[src/rtl/imm_extend_unit.sv]
// Immediate-extension stage: zero/sign/upper extension plus a prefix register for
// building full-width constants, feeding a 2-entry in-order output buffer.
module imm_extend_unit #(
  parameter int IN_W  = 8,
  parameter int OUT_W = 16
) (
  input  logic             clk,
  input  logic             rst_n,
  input  logic             flush,
  input  logic             in_valid,
  output logic             in_ready,
  input  logic [IN_W-1:0]  imm_in,
  input  logic [1:0]       mode,
  output logic             out_valid,
  input  logic             out_ready,
  output logic [OUT_W-1:0] imm_out,
  output logic             pfx_active
);

  localparam int PFX_W = OUT_W - IN_W;

  generate
    if (OUT_W <= IN_W || OUT_W > 2 * IN_W) begin : g_param_check
      $error("imm_extend_unit: OUT_W must satisfy IN_W < OUT_W <= 2*IN_W");
    end
  endgenerate

  typedef enum logic {S_IDLE, S_PFX} state_t;

  state_t             state_q, state_d;
  logic [PFX_W-1:0]   pfx_q, pfx_d;
  logic [OUT_W-1:0]   mem_q [2];
  logic [OUT_W-1:0]   ext_val;
  logic               rd_q, wr_q;
  logic [1:0]         count_q, count_d;
  logic               accept, is_pfx, push, pop;

  assign in_ready   = (count_q != 2'd2);
  assign out_valid  = (count_q != 2'd0);
  assign imm_out    = mem_q[rd_q];
  assign pfx_active = (state_q == S_PFX);

  assign accept = in_valid & in_ready;
  assign is_pfx = (mode == 2'b11);
  assign pop    = out_valid & out_ready & ~flush;

  always_comb begin
    state_d = state_q;
    pfx_d   = pfx_q;
    push    = 1'b0;
    ext_val = {{PFX_W{1'b0}}, imm_in};
    unique case (state_q)
      S_IDLE: begin
        if (accept) begin
          if (is_pfx) begin
            state_d = S_PFX;
            pfx_d   = imm_in[PFX_W-1:0];
          end else begin
            push = 1'b1;
            case (mode)
              2'b01:   ext_val = {{PFX_W{imm_in[IN_W-1]}}, imm_in};
              2'b10:   ext_val = {imm_in[PFX_W-1:0], {IN_W{1'b0}}};
              default: ext_val = {{PFX_W{1'b0}}, imm_in};
            endcase
          end
        end
      end
      S_PFX: begin
        if (accept) begin
          if (is_pfx) begin
            pfx_d = imm_in[PFX_W-1:0];
          end else begin
            // Mode is ignored here: the pending prefix supplies the high bits.
            push    = 1'b1;
            ext_val = {pfx_q, imm_in};
            state_d = S_IDLE;
          end
        end
      end
      default: state_d = S_IDLE;
    endcase
    // Flush discards the whole cycle's transfer, including a prefix overwrite.
    if (flush) begin
      state_d = S_IDLE;
      pfx_d   = pfx_q;
      push    = 1'b0;
    end
  end

  always_comb begin
    count_d = count_q;
    if (flush) begin
      count_d = 2'd0;
    end else begin
      count_d = count_q + {1'b0, push} - {1'b0, pop};
    end
  end

  always_ff @(posedge clk or negedge rst_n) begin
    if (!rst_n) begin
      state_q  <= S_IDLE;
      pfx_q    <= '0;
      count_q  <= 2'd0;
      rd_q     <= 1'b0;
      wr_q     <= 1'b0;
      mem_q[0] <= '0;
      mem_q[1] <= '0;
    end else begin
      state_q <= state_d;
      pfx_q   <= pfx_d;
      count_q <= count_d;
      if (flush) begin
        rd_q <= 1'b0;
        wr_q <= 1'b0;
      end else begin
        if (push) begin
          mem_q[wr_q] <= ext_val;
          wr_q        <= ~wr_q;
        end
        if (pop) begin
          rd_q <= ~rd_q;
        end
      end
    end
  end

endmodule

[config.mk]
export PLATFORM = ihp-sg13g2
export DESIGN_NAME = imm_extend_unit
export DESIGN_NICKNAME = d
export VERILOG_FILES = /design/src/rtl/imm_extend_unit.sv
export SDC_FILE = /design/constraint.sdc
export NUM_CORES = 1
export LEC_CHECK = 0
export BUFFER_PORTS_ARGS = -buffer_cell sg13g2_buf_2
export CAP_MARGIN = 10
export CORE_MARGIN = 20
export CORE_UTILIZATION = 40
export DETAILED_ROUTE_END_ITERATION = 12
export GPL_ROUTABILITY_DRIVEN = 0
export GPL_TIMING_DRIVEN = 0
export SETUP_SLACK_MARGIN = 0.4
export SYNTH_ARGS = -nofsm -noshare
export SYNTH_HDL_FRONTEND = slang
export SYNTH_SLANG_ARGS = --single-unit
[constraint.sdc]
create_clock -name clk -period 1.05 [get_ports clk]
set_input_delay 0.0525 -clock clk [delete_from_list [all_inputs] [get_ports clk]]
set_output_delay 0.0525 -clock clk [all_outputs]
set_load 0.01 [all_outputs]
# Word level (Yosys, flattened, before mapping)
# Cells that the tools add are included.
# op_classes
n_bitwise	9
n_eq_ne	4
mux	27
reduce_logical	6
magnitude_cmp	3
add_sub_neg	2
# ops
cell	count
$mux 16	8
$pmux 16 s2	2
$bwmux 32	1
$demux 16 s1	1
$mux 8	2
$mux 1	11
$reduce_bool 2->1	3
$eq 2x2->1 const B	2
$ge 2x2->1 const B	2
$not 1->1	4
$not 1->2	2
$and 1x1->1	3
$reduce_and 3->1	1
$add 2x1->2	1
$eq 2x1->1 const B	1
$lt 2x1->1 const B	1
$mux 2	1
$ne 2x2->1 const B	1
$pmux 1 s2	1
$reduce_and 2->1	1
$sub 2x1->2	1
$logic_and 1x1->1	1
# totals
input_bits	15
ff_bits	45
out_inout_bits	19

# Depth between registers and ports, before layout
# Gate-level depths: netlist of the first run.
# logic_depth
ltp_word	7
mapped_depth	7
depth_no_buf	5

# Least setup slack after synthesis of the first run
# Ideal clock, no wire load.
# synth_path
kind	reg2reg
startpoint	register count_q[1]
endpoint	register pfx_q[0]
slack_ns	0.071
setup_ns	0.122
path_stages_with_launch	4
arrival_ns	0.857
cell_sequence	dfrbpq_1 nor2b_2 nor4_2 mux2_1
# synth_via
elab_chain_len	3
# synth_lines
element	line	source
from (decl)	35	logic [1:0] count_q, count_d;
from (signal assigned)	111	count_q <= count_d;
$ne 2x2->1	38	assign in_ready = (count_q != 2'd2);
$and 1x1->1	43	assign accept = in_valid & in_ready;
$reduce_and 3->1 (no source line)	--	
to (signal assigned)	110	pfx_q <= pfx_d;
to (decl)	31	logic [PFX_W-1:0] pfx_q, pfx_d;
# No other way between the ends.
# A chain may end at the register's enable or synchronous reset.

# Worst setup path after layout of the first run
# layout_path
startpoint	register count_q[1]
endpoint	register pfx_q[6]
# Same word-level chain as after synthesis.

==> results of run 1 <==
-- synthesized netlist by cell type --
library cell  count
inv_1            15
nor2_1            6
or2_2             1
nand2_1          35
and3_1            2
nor4_2            1
buf_2             8
dfrbpq_1         45
buf_4             1
o21ai_1          25
and4_1            1
a21oi_1           3
nand4_1           3
nor2_2            2
a22oi_1          21
nor4_1            2
nand2b_1          2
inv_2             1
nor3_1            1
xnor2_1           1
mux2_1           19
buf_1             5
nor2b_1           2
xor2_1            2
nor2b_2           1
-- layout make-up --
class / instances / area (um^2)
fillers: 487 / 3816
flip-flops and latches: 45 / 2214
multi-input cells: 130 / 1482
repair buffers: 72 / 1080
plain buffers: 14 / 306.6
clock buffers: 13 / 159.7
inverters: 16 / 88.91
clock inverters: 3 / 16.33
-- worst max-delay path: cells and delay by family, from the launching register on --
kind,cells,cell delay (ns)
mux,1,0.16
buf+inv,3,0.30
flops,1,0.19
simple gates,2,0.26
-- kinds of logic (layout without fill, tap and decap cells) --
| logic type | count (synthesis) | count (layout) | synth area share |
|---|---|---|---|
| mux | 19 | 19 | 0.09093 |
| simple gates | 59 | 59 | 0.1330 |
| buf+inv | 30 | 118 | 0.05599 |
| xor+xnor | 3 | 3 | 0.01149 |
| compound gates | 49 | 49 | 0.1271 |
| flops | 45 | 45 | 0.5815 |
-- worst max path at each step --
stage,start,endpoint,slack (ns),depth (start not counted)
floorplan,count_q[1],pfx_q[0],0.08,3
global placement,count_q[1],pfx_q[6],-0.08,3
detailed placement,count_q[1],mem_q[0],-0.15,8
CTS,count_q[1],pfx_q[6],0.05,6
global route,count_q[1],mem_q[9],-0.02,6
finish,count_q[1],pfx_q[6],0.03,6
-- per-layer routing --
metal,track usage,routed length (um),up-vias
Metal1,-,-,910
Metal3,0.09236,3544,26
Metal2,0.1554,4424,772
Metal5,0,0,-
Metal4,0,141,0
-- stage by stage --
step | area, um^2 | setup TNS [ns] | setup slack (ns) | std cells
2_1_floorplan | 3915 | 0 | 0.08029 | 205
3_3_place_gp | 4206 | -0.6388 | -0.08322 | 237
3_5_place_dp | 4307 | -4.023 | -0.1542 | 251
4_1_cts | 5137 | 0 | 0.05392 | 289
5_1_grt | 5347 | -0.02537 | -0.01521 | 293
6_report | 5347 | 0 | 0.02957 | 293
-- state kept, by name, summed over array words and instances (netlist names) --
signal      flops
mem_q          32
pfx_q           8
count_q         2
pfx_active      1
rd_q            1
wr_q            1
-- report_power, final --
| group | switching (W) | internal (W) |
|---|---|---|
| Combinational | 0.000387 | 0.000494 |
| Clock | 0.000392 | 0.000366 |
| Sequential | 0.000144 | 0.00287 |
| Total | 0.000923 | 0.00373 |
-- repair_timing --
action | CTS | global route
resized for setup | 57 | 25
gates cloned | 0 | 0
setup endpoints to repair | 71 | 72
hold buffers | 1 | 0
hold endpoints to repair | 5 | 0
setup buffers | 21 | 4
pin swaps | 11 | 8
==> summary.txt, run 1 <==
Status
  – Status: finished, final reports clean

Global routing
  – Vias in the first global route: 1840
  – Global-route wire length before repair: 12210 um
  – Total GRT Usage: 0.05996
  – Initial antenna violation count: 0
  – Largest net degree at the start of global routing: 9
  – GRT overflow: 0

Clock network
  – Max Root-Sink Buffers: 2
  – Root buf cell: buf_4
  – Total CTS buffers: 9
  – Worst-path clk slew: 0.05 ns
  – CTS tree: done
  – Worst-Skew Late Latency: 0.23 ns
  – H-tree levels: 3
  – CTS sink cnt: 45

STA
  – Fin. Hold Viols: 0
  – Slew HR: 0.9048
  – Max-fanout violation count: 0
  – Hold slack final: 0.02832 ns
  – Clk_skew: 0.005039 ns
  – Max frequency: 0.9800 GHz
  – Final Max Tran Viols: 0
  – RSZ-0062 raised after global routing: true
  – Setup Viol. Count Final: 0
  – Crit path time final: 1.020 ns
  – Worst Tran Pin Value: 0.2386 ns
  – Final worst-path cycle share: 0.9718

Detailed routing
  – WL final: 8110 um
  – Drt pass-1 iters: 4
  – Drt via density: 5.829
  – Routed length per instance: 27.68 um
  – Detailed-route via count: 1708
  – Initial drt markers: 126
  – Post-route ant nets: 0
  – # DRC: 0

Min path
  – HP Class: input port to flip-flop
  – Hold wc startpoint: imm_in[0]
  – Worst hold stages: 2
  – Worst min-delay path endpoint: pfx_q[0]

Logic synthesis
  – Syn Inst Count: 205
  – Share of Yosys cell area claimed by the top area cell type: 0.5815
  – Avg Inst Size Synth: 18.50 um^2
  – Post-synthesis sequential area ratio: 0.5815
  – Cell variety after synth: 25
  – Mapped Nets: 220
  – Largest area contributor in the netlist: dfrbpq_1
  – Ys Warns: 1
  – Synth top area cells: dfrbpq_1, mux2_1, nand2_1
  – Mapped Area: 0.003792 mm^2
  – Seq cells post-synth: 45

Floorplan
  – Die Wd: 137.4 um
  – Row count: 25
  – Starting Density: 0.4139
  – Die Span Y: 137.4 um
  – I/O pin total: 34
  – Taps Inserted: 0
  – Die area: 0.01887 mm^2
  – Core ar.: 0.009163 mm^2

Setup path
  – Crit path required time: 1.17 ns
  – Critical path fanouts, max: 8
  – Arr. time, crit path: 1.14 ns
  – R2r endpoint: pfx_q[6]
  – Reg-to-Reg Start: count_q[1]
  – Worst reg2reg setup slack: 0.03 ns
  – Critical path, cell by cell: nor2b_2 > buf_2 > buf_1 > nor4_2 > buf_8 > mux2_1
  – Critical path's slowest cell: dfrbpq_2
  – Startpoint type of the worst setup path: flip-flop
  – R2R depth: 6
  – Critical Path End Type: flip-flop
  – Max incr delay on CP: 0.19 ns
  – Crit path kind: flip-flop to flip-flop

Pwr
  – P_leak: 282.1 nW
  – Power Dens Cells: 869.6 mW/mm^2
  – Total power: 0.004650 W
  – Peak supply drop: 6374 uV

Job
  – Number of max-cap violations: 0

Placed design
  – PortBufs: 32
  – Post-DP HPWL: 5370 um

Cells and area
  – Ratio of cells with drive above 1 in the final layout: 0.3823
  – Fin nets: 303
  – Util after Layout: 0.5836
  – Commonest non-fill, non-tap cell in the layout: dfrbpq_1
  – Inserted Diodes: 0
  – P&R area growth vs syn: 41.00%
  – Most frequent cells in the layout: dfrbpq_1, buf_2, o21ai_1, buf_1, a22oi_1
No activity file was read; power rests on OpenSTA's default activity.
==> inputs of run 2 (changes only) <==
--- a/config.mk
+++ b/config.mk
@@ -5,7 +5,7 @@
 export SDC_FILE = /design/constraint.sdc
 export NUM_CORES = 1
 export LEC_CHECK = 0
-export BUFFER_PORTS_ARGS = -buffer_cell sg13g2_buf_2
+export BUFFER_PORTS_ARGS = -buffer_cell sg13g2_buf_1
 export CAP_MARGIN = 10
 export CORE_MARGIN = 20
 export CORE_UTILIZATION = 40
==> run 2 against run 1 <==
Clock skew is 0.0013 ns lower. Largest power group unchanged. Largest cell class unchanged. Critical endpoint is now pfx_q[3]. Sequential share of layout area is 0.093 points higher. Via count is 3.0% higher. Total power hardly changed. Final cell count is 2.4% higher.
==> summary.txt, run 2 (synthesis gave the netlist of run 1 again) <==
STA
  – Slew HR: 0.9062 (+0.001356)
  – Clk_skew: 0.003774 ns (-0.001265 ns)
  – Worst Tran Pin Value: 0.2352 ns (-0.003400 ns)
  – Max-fanout violation count: 0 (unchanged)
  – Fin. Hold Viols: 0 (unchanged)
  – Max frequency: 0.9881 GHz (+0.83%)
  – RSZ-0062 raised after global routing: true
  – Final worst-path cycle share: 0.9639 (-0.007955)
  – Setup Viol. Count Final: 0 (unchanged)
  – Hold slack final: 0.05176 ns (+0.02344 ns)
  – Final Max Tran Viols: 0 (unchanged)
  – Crit path time final: 1.012 ns (-0.008352 ns)

Floorplan
  – Row count: 25 (unchanged)
  – Core ar.: 0.009163 mm^2 (unchanged)
  – I/O pin total: 34 (unchanged)
  – Taps Inserted: 0 (unchanged)
  – Die Wd: 137.4 um (unchanged)
  – Starting Density: 0.4139 (unchanged)
  – Die area: 0.01887 mm^2 (unchanged)
  – Die Span Y: 137.4 um (unchanged)

Setup path
  – Critical Path End Type: flip-flop
  – Crit path buf inv count: 3 (unchanged)
  – Crit path kind: flip-flop to flip-flop
  – Critical path fanouts, max: 8 (unchanged)
  – Critical path's slowest cell: dfrbpq_2
  – Crit path required time: 1.16 ns (about the same)
  – Startpoint type of the worst setup path: flip-flop
  – Cell family contributing the most delay on the critical path: buffers and inverters
  – Critical path, cell by cell: nor2b_2 > buf_2 > buf_1 > nor4_2 > buf_8 > mux2_1
  – Max incr delay on CP: 0.19 ns (about the same)
  – Arr. time, crit path: 1.13 ns (about the same)

Cells and area
  – Top flop regs: mem_q (32), pfx_q (8), count_q (2)
  – Fin nets: 310 (+2.3%)
  – Commonest non-fill, non-tap cell in the layout: dfrbpq_1
  – Inserted Diodes: 0 (unchanged)
  – Final Cell Area: 0.005331 mm^2 (-0.31%)
  – Reg with most FFs: mem_q
  – Max reg flops: 32 (unchanged)
  – Ratio of cells with drive above 1 in the final layout: 0.3233 (-0.05892)
  – Filler instances: 455 (-6.6%)
  – Most frequent cells in the layout: dfrbpq_1, buf_1, o21ai_1, buf_2, a22oi_1
  – P&R area growth vs syn: 40.57%
  – Final std cells w/o fill: 300 (+2.4%)

Placed design
  – PortBufs: 32 (unchanged)
  – Post-DP HPWL: 5461 um (+1.7%)
  – Placed Cells: 252 (+0.40%)
  – Placed inst area: 0.004257 mm^2 (-1.2%)

Clock network
  – Root buf cell: buf_4
  – Max Root-Sink Buffers: 2 (unchanged)
  – CTS sink cnt: 45 (unchanged)
  – Worst-Skew Late Latency: 0.23 ns (about the same)
  – Total CTS buffers: 9 (unchanged)
  – CTS tree: done
  – H-tree levels: 3 (unchanged)
  – Worst-path clk slew: 0.05 ns (about the same)

Detailed routing
  – Wire length on Metal2: 4555 um (+3.0%)
  – Initial drt markers: 80 (-37%)
  – WL final: 8105 um (about the same)
  – Drt via density: 5.867 (+0.64%)
  – Routed wl Metal4: 60 um (-57%)
  – # DRC: 0 (unchanged)
  – Post-route ant nets: 0 (unchanged)
  – Metal3 routed WL: 3490 um (-1.5%)
  – Drt pass-1 iters: 4 (unchanged)
  – Routed length per instance: 27.02 um (-2.4%)
  – Detailed-route via count: 1760 (+3.0%)

Job
  – Number of max-cap violations: 0 (unchanged)

Global routing
  – Largest net degree at the start of global routing: 9 (unchanged)
  – GRT overflow: 0 (unchanged)
  – Initial antenna violation count: 0 (unchanged)
  – Global-route wire length before repair: 12540 um (+2.7%)
  – Vias in the first global route: 1914 (+4.0%)
  – Total GRT Usage: 0.06028 (+0.0003175)

Min path
  – HP Class: input port to flip-flop

Status
  – Status: finished, final reports clean

Pwr
  – Total power: 0.004646 W (about the same)
  – Power Dens Cells: 871.6 mW/mm^2 (+0.23%)
  – P_leak: 288.5 nW (+2.3%)
  – Peak supply drop: 22500 uV (+250%)
==> run 2: area by class of cell <==
class	instances	area, um^2	area share
sequential	45	2212	0.4149
multi-input combinational	130	1466	0.2750
timing repair buffer	79	1072	0.2012
buffer	14	315.7	0.05922
clock buffer	13	159.7	0.02995
inverter	16	88.91	0.01668
clock inverter	3	16.33	0.003063
==> run 2: report_power, final <==
group | switching [W] | internal, W
Clock | 0.000384 | 0.000366
Combinational | 0.000383 | 0.000499
Sequential | 0.000148 | 0.00287
Total | 0.000915 | 0.00373
==> run 2: path summary, 6_finish.rpt <==
path                             from         to  slack, ns  cells past startpoint
min reg2reg                  mem_q[2]   mem_q[2]       0.29                      2
max in group asynchronous       rst_n  mem_q[10]       0.62                      3
min in group asynchronous       rst_n   mem_q[3]       0.13                      2
min                         imm_in[2]   pfx_q[2]       0.05                      2
max reg2reg                count_q[1]   pfx_q[3]       0.04                      6
max                        count_q[1]   pfx_q[3]       0.04                      6
==> run 2: layer usage <==
| metal | track usage | vias up | part of all wire |
|---|---|---|---|
| Metal1 | - | 930 | - |
| Metal2 | 0.1549 | 812 | 0.56 |
| Metal3 | 0.09384 | 18 | 0.43 |
| Metal4 | 0 | 0 | 0.0074 |
| Metal5 | 0 | - | 0 |
==> run 2: repair_timing <==
item / in CTS / in global routing
setup buffers: 25 / 6
setup endpoints to repair: 63 / 64
hold endpoints to repair: 5 / 0
gates cloned: 0 / 0
hold buffers: 1 / 0
resized for setup: 82 / 11
pin swaps: 32 / 8
==> run 2: worst register-to-register path: cells and delay by family, from the launching register on <==
| kind | cells | stage delay [ns] |
|---|---|---|
| buf+inv | 3 | 0.28 |
| simple gates | 2 | 0.26 |
| mux | 1 | 0.16 |
| flops | 1 | 0.19 |
==> run 2: through the flow <==
stage	TNS [ns]	util	worst slack (ns)
floorplan	0	-	0.08029
global placement	-16.28	0.4527	-0.3554
detailed placement	-4.297	0.4646	-0.1700
CTS	0	0.5725	0.04943
global route	-0.01010	0.5818	-0.01010
finish	0	0.5818	0.03792
==> inputs of run 3 (changes only) <==
==> constraint.sdc (replaced) <==
create_clock -name clk -period 1.05 [get_ports clk]
set_input_delay 0.105 -clock clk [delete_from_list [all_inputs] [get_ports clk]]
set_output_delay 0.105 -clock clk [all_outputs]
set_load 0.01 [all_outputs]
==> run 3 against run 2 <==
Non-clock buffer count is 10 lower. Sequential power hardly changed. Die area unchanged. Setup slack gained 0.013 ns. Routed wire length about the same. Register-to-register slack hardly changed. Total power shrank 2.1%. Critical path depth fell by 1. Largest cell class unchanged. Highest routed layer unchanged.
==> summary.txt, run 3 (synthesis gave the netlist of run 1 again) <==
Status
  – Status: finished, final reports clean

Cells and area
  – Top flop regs: mem_q (32), pfx_q (8), count_q (2)
  – P&R area growth vs syn: 34.07%
  – Commonest non-fill, non-tap cell in the layout: dfrbpq_1
  – Most frequent cells in the layout: dfrbpq_1, buf_1, o21ai_1, a22oi_1, buf_2
  – Reg with most FFs: mem_q
  – Util after Layout: 0.5549 (-0.02693)
  – Ratio of cells with drive above 1 in the final layout: 0.2972 (-0.02613)
  – Fin nets: 300 (-3.2%)
  – Final Cell Area: 0.005084 mm^2 (-4.6%)
  – Inserted Diodes: 0 (unchanged)
  – Max reg flops: 32 (unchanged)

Clock network
  – CTS tree: done
  – Total CTS buffers: 9 (unchanged)
  – Max Root-Sink Buffers: 2 (unchanged)
  – Worst-path clk slew: 0.05 ns (about the same)
  – CTS sink cnt: 45 (unchanged)
  – H-tree levels: 3 (unchanged)
  – Root buf cell: buf_4
  – Worst-Skew Late Latency: 0.23 ns (about the same)
  – CTS Hold Buffers Added: 0 (-1)

Setup path
  – Crit path kind: flip-flop to flip-flop
  – Critical path fanouts, max: 8 (unchanged)
  – Startpoint type of the worst setup path: flip-flop
  – Max incr delay on CP: 0.20 ns (about the same)
  – Critical Path End Type: flip-flop
  – Critical path, cell by cell: nor2b_2 > buf_2 > nor4_2 > buf_8 > mux2_1
  – Crit path required time: 1.16 ns (about the same)
  – Critical path's slowest cell: dfrbpq_2
  – Arr. time, crit path: 1.11 ns (-0.02 ns)

Floorplan
  – Core ar.: 0.009163 mm^2 (unchanged)
  – Starting Density: 0.4139 (unchanged)
  – I/O pin total: 34 (unchanged)
  – Die area: 0.01887 mm^2 (unchanged)
  – Taps Inserted: 0 (unchanged)
  – Die Wd: 137.4 um (unchanged)
  – Row count: 25 (unchanged)
  – Die Span Y: 137.4 um (unchanged)

Detailed routing
  – Initial drt markers: 91 (+14%)
  – Detailed-route via count: 1726 (-1.9%)
  – Post-route ant nets: 0 (unchanged)
  – # DRC: 0 (unchanged)
  – WL final: 8106 um (about the same)
  – Drt pass-1 iters: 4 (unchanged)
  – Drt via density: 6.035 (+2.9%)
  – Routed length per instance: 28.34 um (+4.9%)

Placed design
  – PortBufs: 32 (unchanged)
  – Post-DP HPWL: 5685 um (+4.1%)
  – Setup WS pre-CTS: -0.1515 ns (+0.01851 ns)
  – Placed inst area: 0.004258 mm^2 (about the same)

STA
  – Setup TNS: 0 ns (unchanged)
  – Worst Tran Pin Value: 0.2412 ns (+0.005989 ns)
  – Fin. Hold Viols: 0 (unchanged)
  – Max-fanout violation count: 0 (unchanged)
  – RSZ-0062 raised after global routing: true
  – Max frequency: 1.000 GHz (+1.3%)
  – Crit path time final: 0.9995 ns (-0.01256 ns)
  – Slack of the critical path: 0.05048 ns (+0.01256 ns)
  – Clk_skew: 0.005466 ns (+0.001691 ns)
  – Final worst-path cycle share: 0.9519 (-0.01196)
  – Setup Viol. Count Final: 0 (unchanged)
  – Slew HR: 0.9038 (-0.002389)
  – Final Max Tran Viols: 0 (unchanged)

Min path
  – HP Class: input port to flip-flop

Global routing
  – Initial antenna violation count: 0 (unchanged)
  – Total GRT Usage: 0.06007 (-0.0002117)
  – GRT overflow: 0 (unchanged)
  – Global-route wire length before repair: 12540 um (about the same)
  – Vias in the first global route: 1844 (-3.7%)
  – Largest net degree at the start of global routing: 9 (unchanged)

Pwr
  – P_leak: 292.1 nW (+1.2%)
  – Peak supply drop: 6226 uV (-72%)
  – Sw Share: 0.1971 (+0.0002062)
  – Psw: 0.0008965 W (-2.0%)
  – Cell-internal power: 0.003651 W (-2.2%)
  – Part of the power in registers: 0.660 (+0.011)
  – Comb pwr share: 0.186 (-0.004)
  – Power Dens Cells: 894.5 mW/mm^2 (+2.6%)
  – Clock Power Share: 0.155 (-0.006)
  – Total power: 0.004548 W (-2.1%)

Job
  – Number of max-cap violations: 0 (unchanged)
-- run 3: worst paths after layout --
path	slack, ns	depth (start not counted)	startpoint	to
setup / recovery	0.05	5	count_q[1]	pfx_q[5]
hold / removal	0.04	2	flush	wr_q
setup reg to reg	0.05	5	count_q[1]	pfx_q[5]
hold reg to reg	0.29	2	mem_q[18]	mem_q[18]
max in group asynchronous	0.50	3	rst_n	mem_q[15]
min in group asynchronous	0.24	2	rst_n	mem_q[1]
-- run 3: routing by layer --
layer   track usage  routed length (um)  up-vias
Metal4            0                  59        0
Metal2       0.1441                4271      806
Metal5            0                   0        -
Metal1            -                   -      901
Metal3       0.1012                3776       19
-- run 3: power by group through the flow --
| stage | Combinational (W) | Clock (W) | Sequential (W) |
|---|---|---|---|
| detailed placement | 0.000691 | 0 | 0.00302 |
| floorplan | 0.000458 | 0 | 0.00299 |
| CTS | 0.000830 | 0.000716 | 0.00300 |
| global placement | 0.000656 | 0 | 0.00302 |
| finish | 0.000845 | 0.000703 | 0.00300 |
| global route | 0.000931 | 0.000785 | 0.00303 |
-- run 3: worst max-delay path, delay by kind of cell (launching register included) --
family,cells,cell delay (ns)
muxes,1,0.17
and+or+nand+nor,2,0.28
DFF,1,0.20
buffers and inverters,2,0.24
-- run 3: cell type report --
cell class	count	area (um^2)
fill	503	4079
buffer	14	281.2
inverter	16	92.53
clock buffer	9	130.6
multi-input combinational	130	1462
sequential	45	2210
clock inverter	3	16.33
timing repair buffer	69	890.9
-- run 3: through the flow --
stage          hold WS [ns]  instances
5_1_grt             0.02130        286
6_report            0.04198        286
3_3_place_gp         0.2730        237
4_1_cts             0.03096        281
3_5_place_dp         0.2771        252
2_1_floorplan        0.2020        205
-- run 3: repair_timing --
| item | 4_1_cts | 5_1_grt |
|---|---|---|
| gates resized for setup | 63 | 14 |
| endpoints found under the setup margin | 64 | 64 |
| pin swaps | 15 | 5 |
| setup buffers | 17 | 5 |
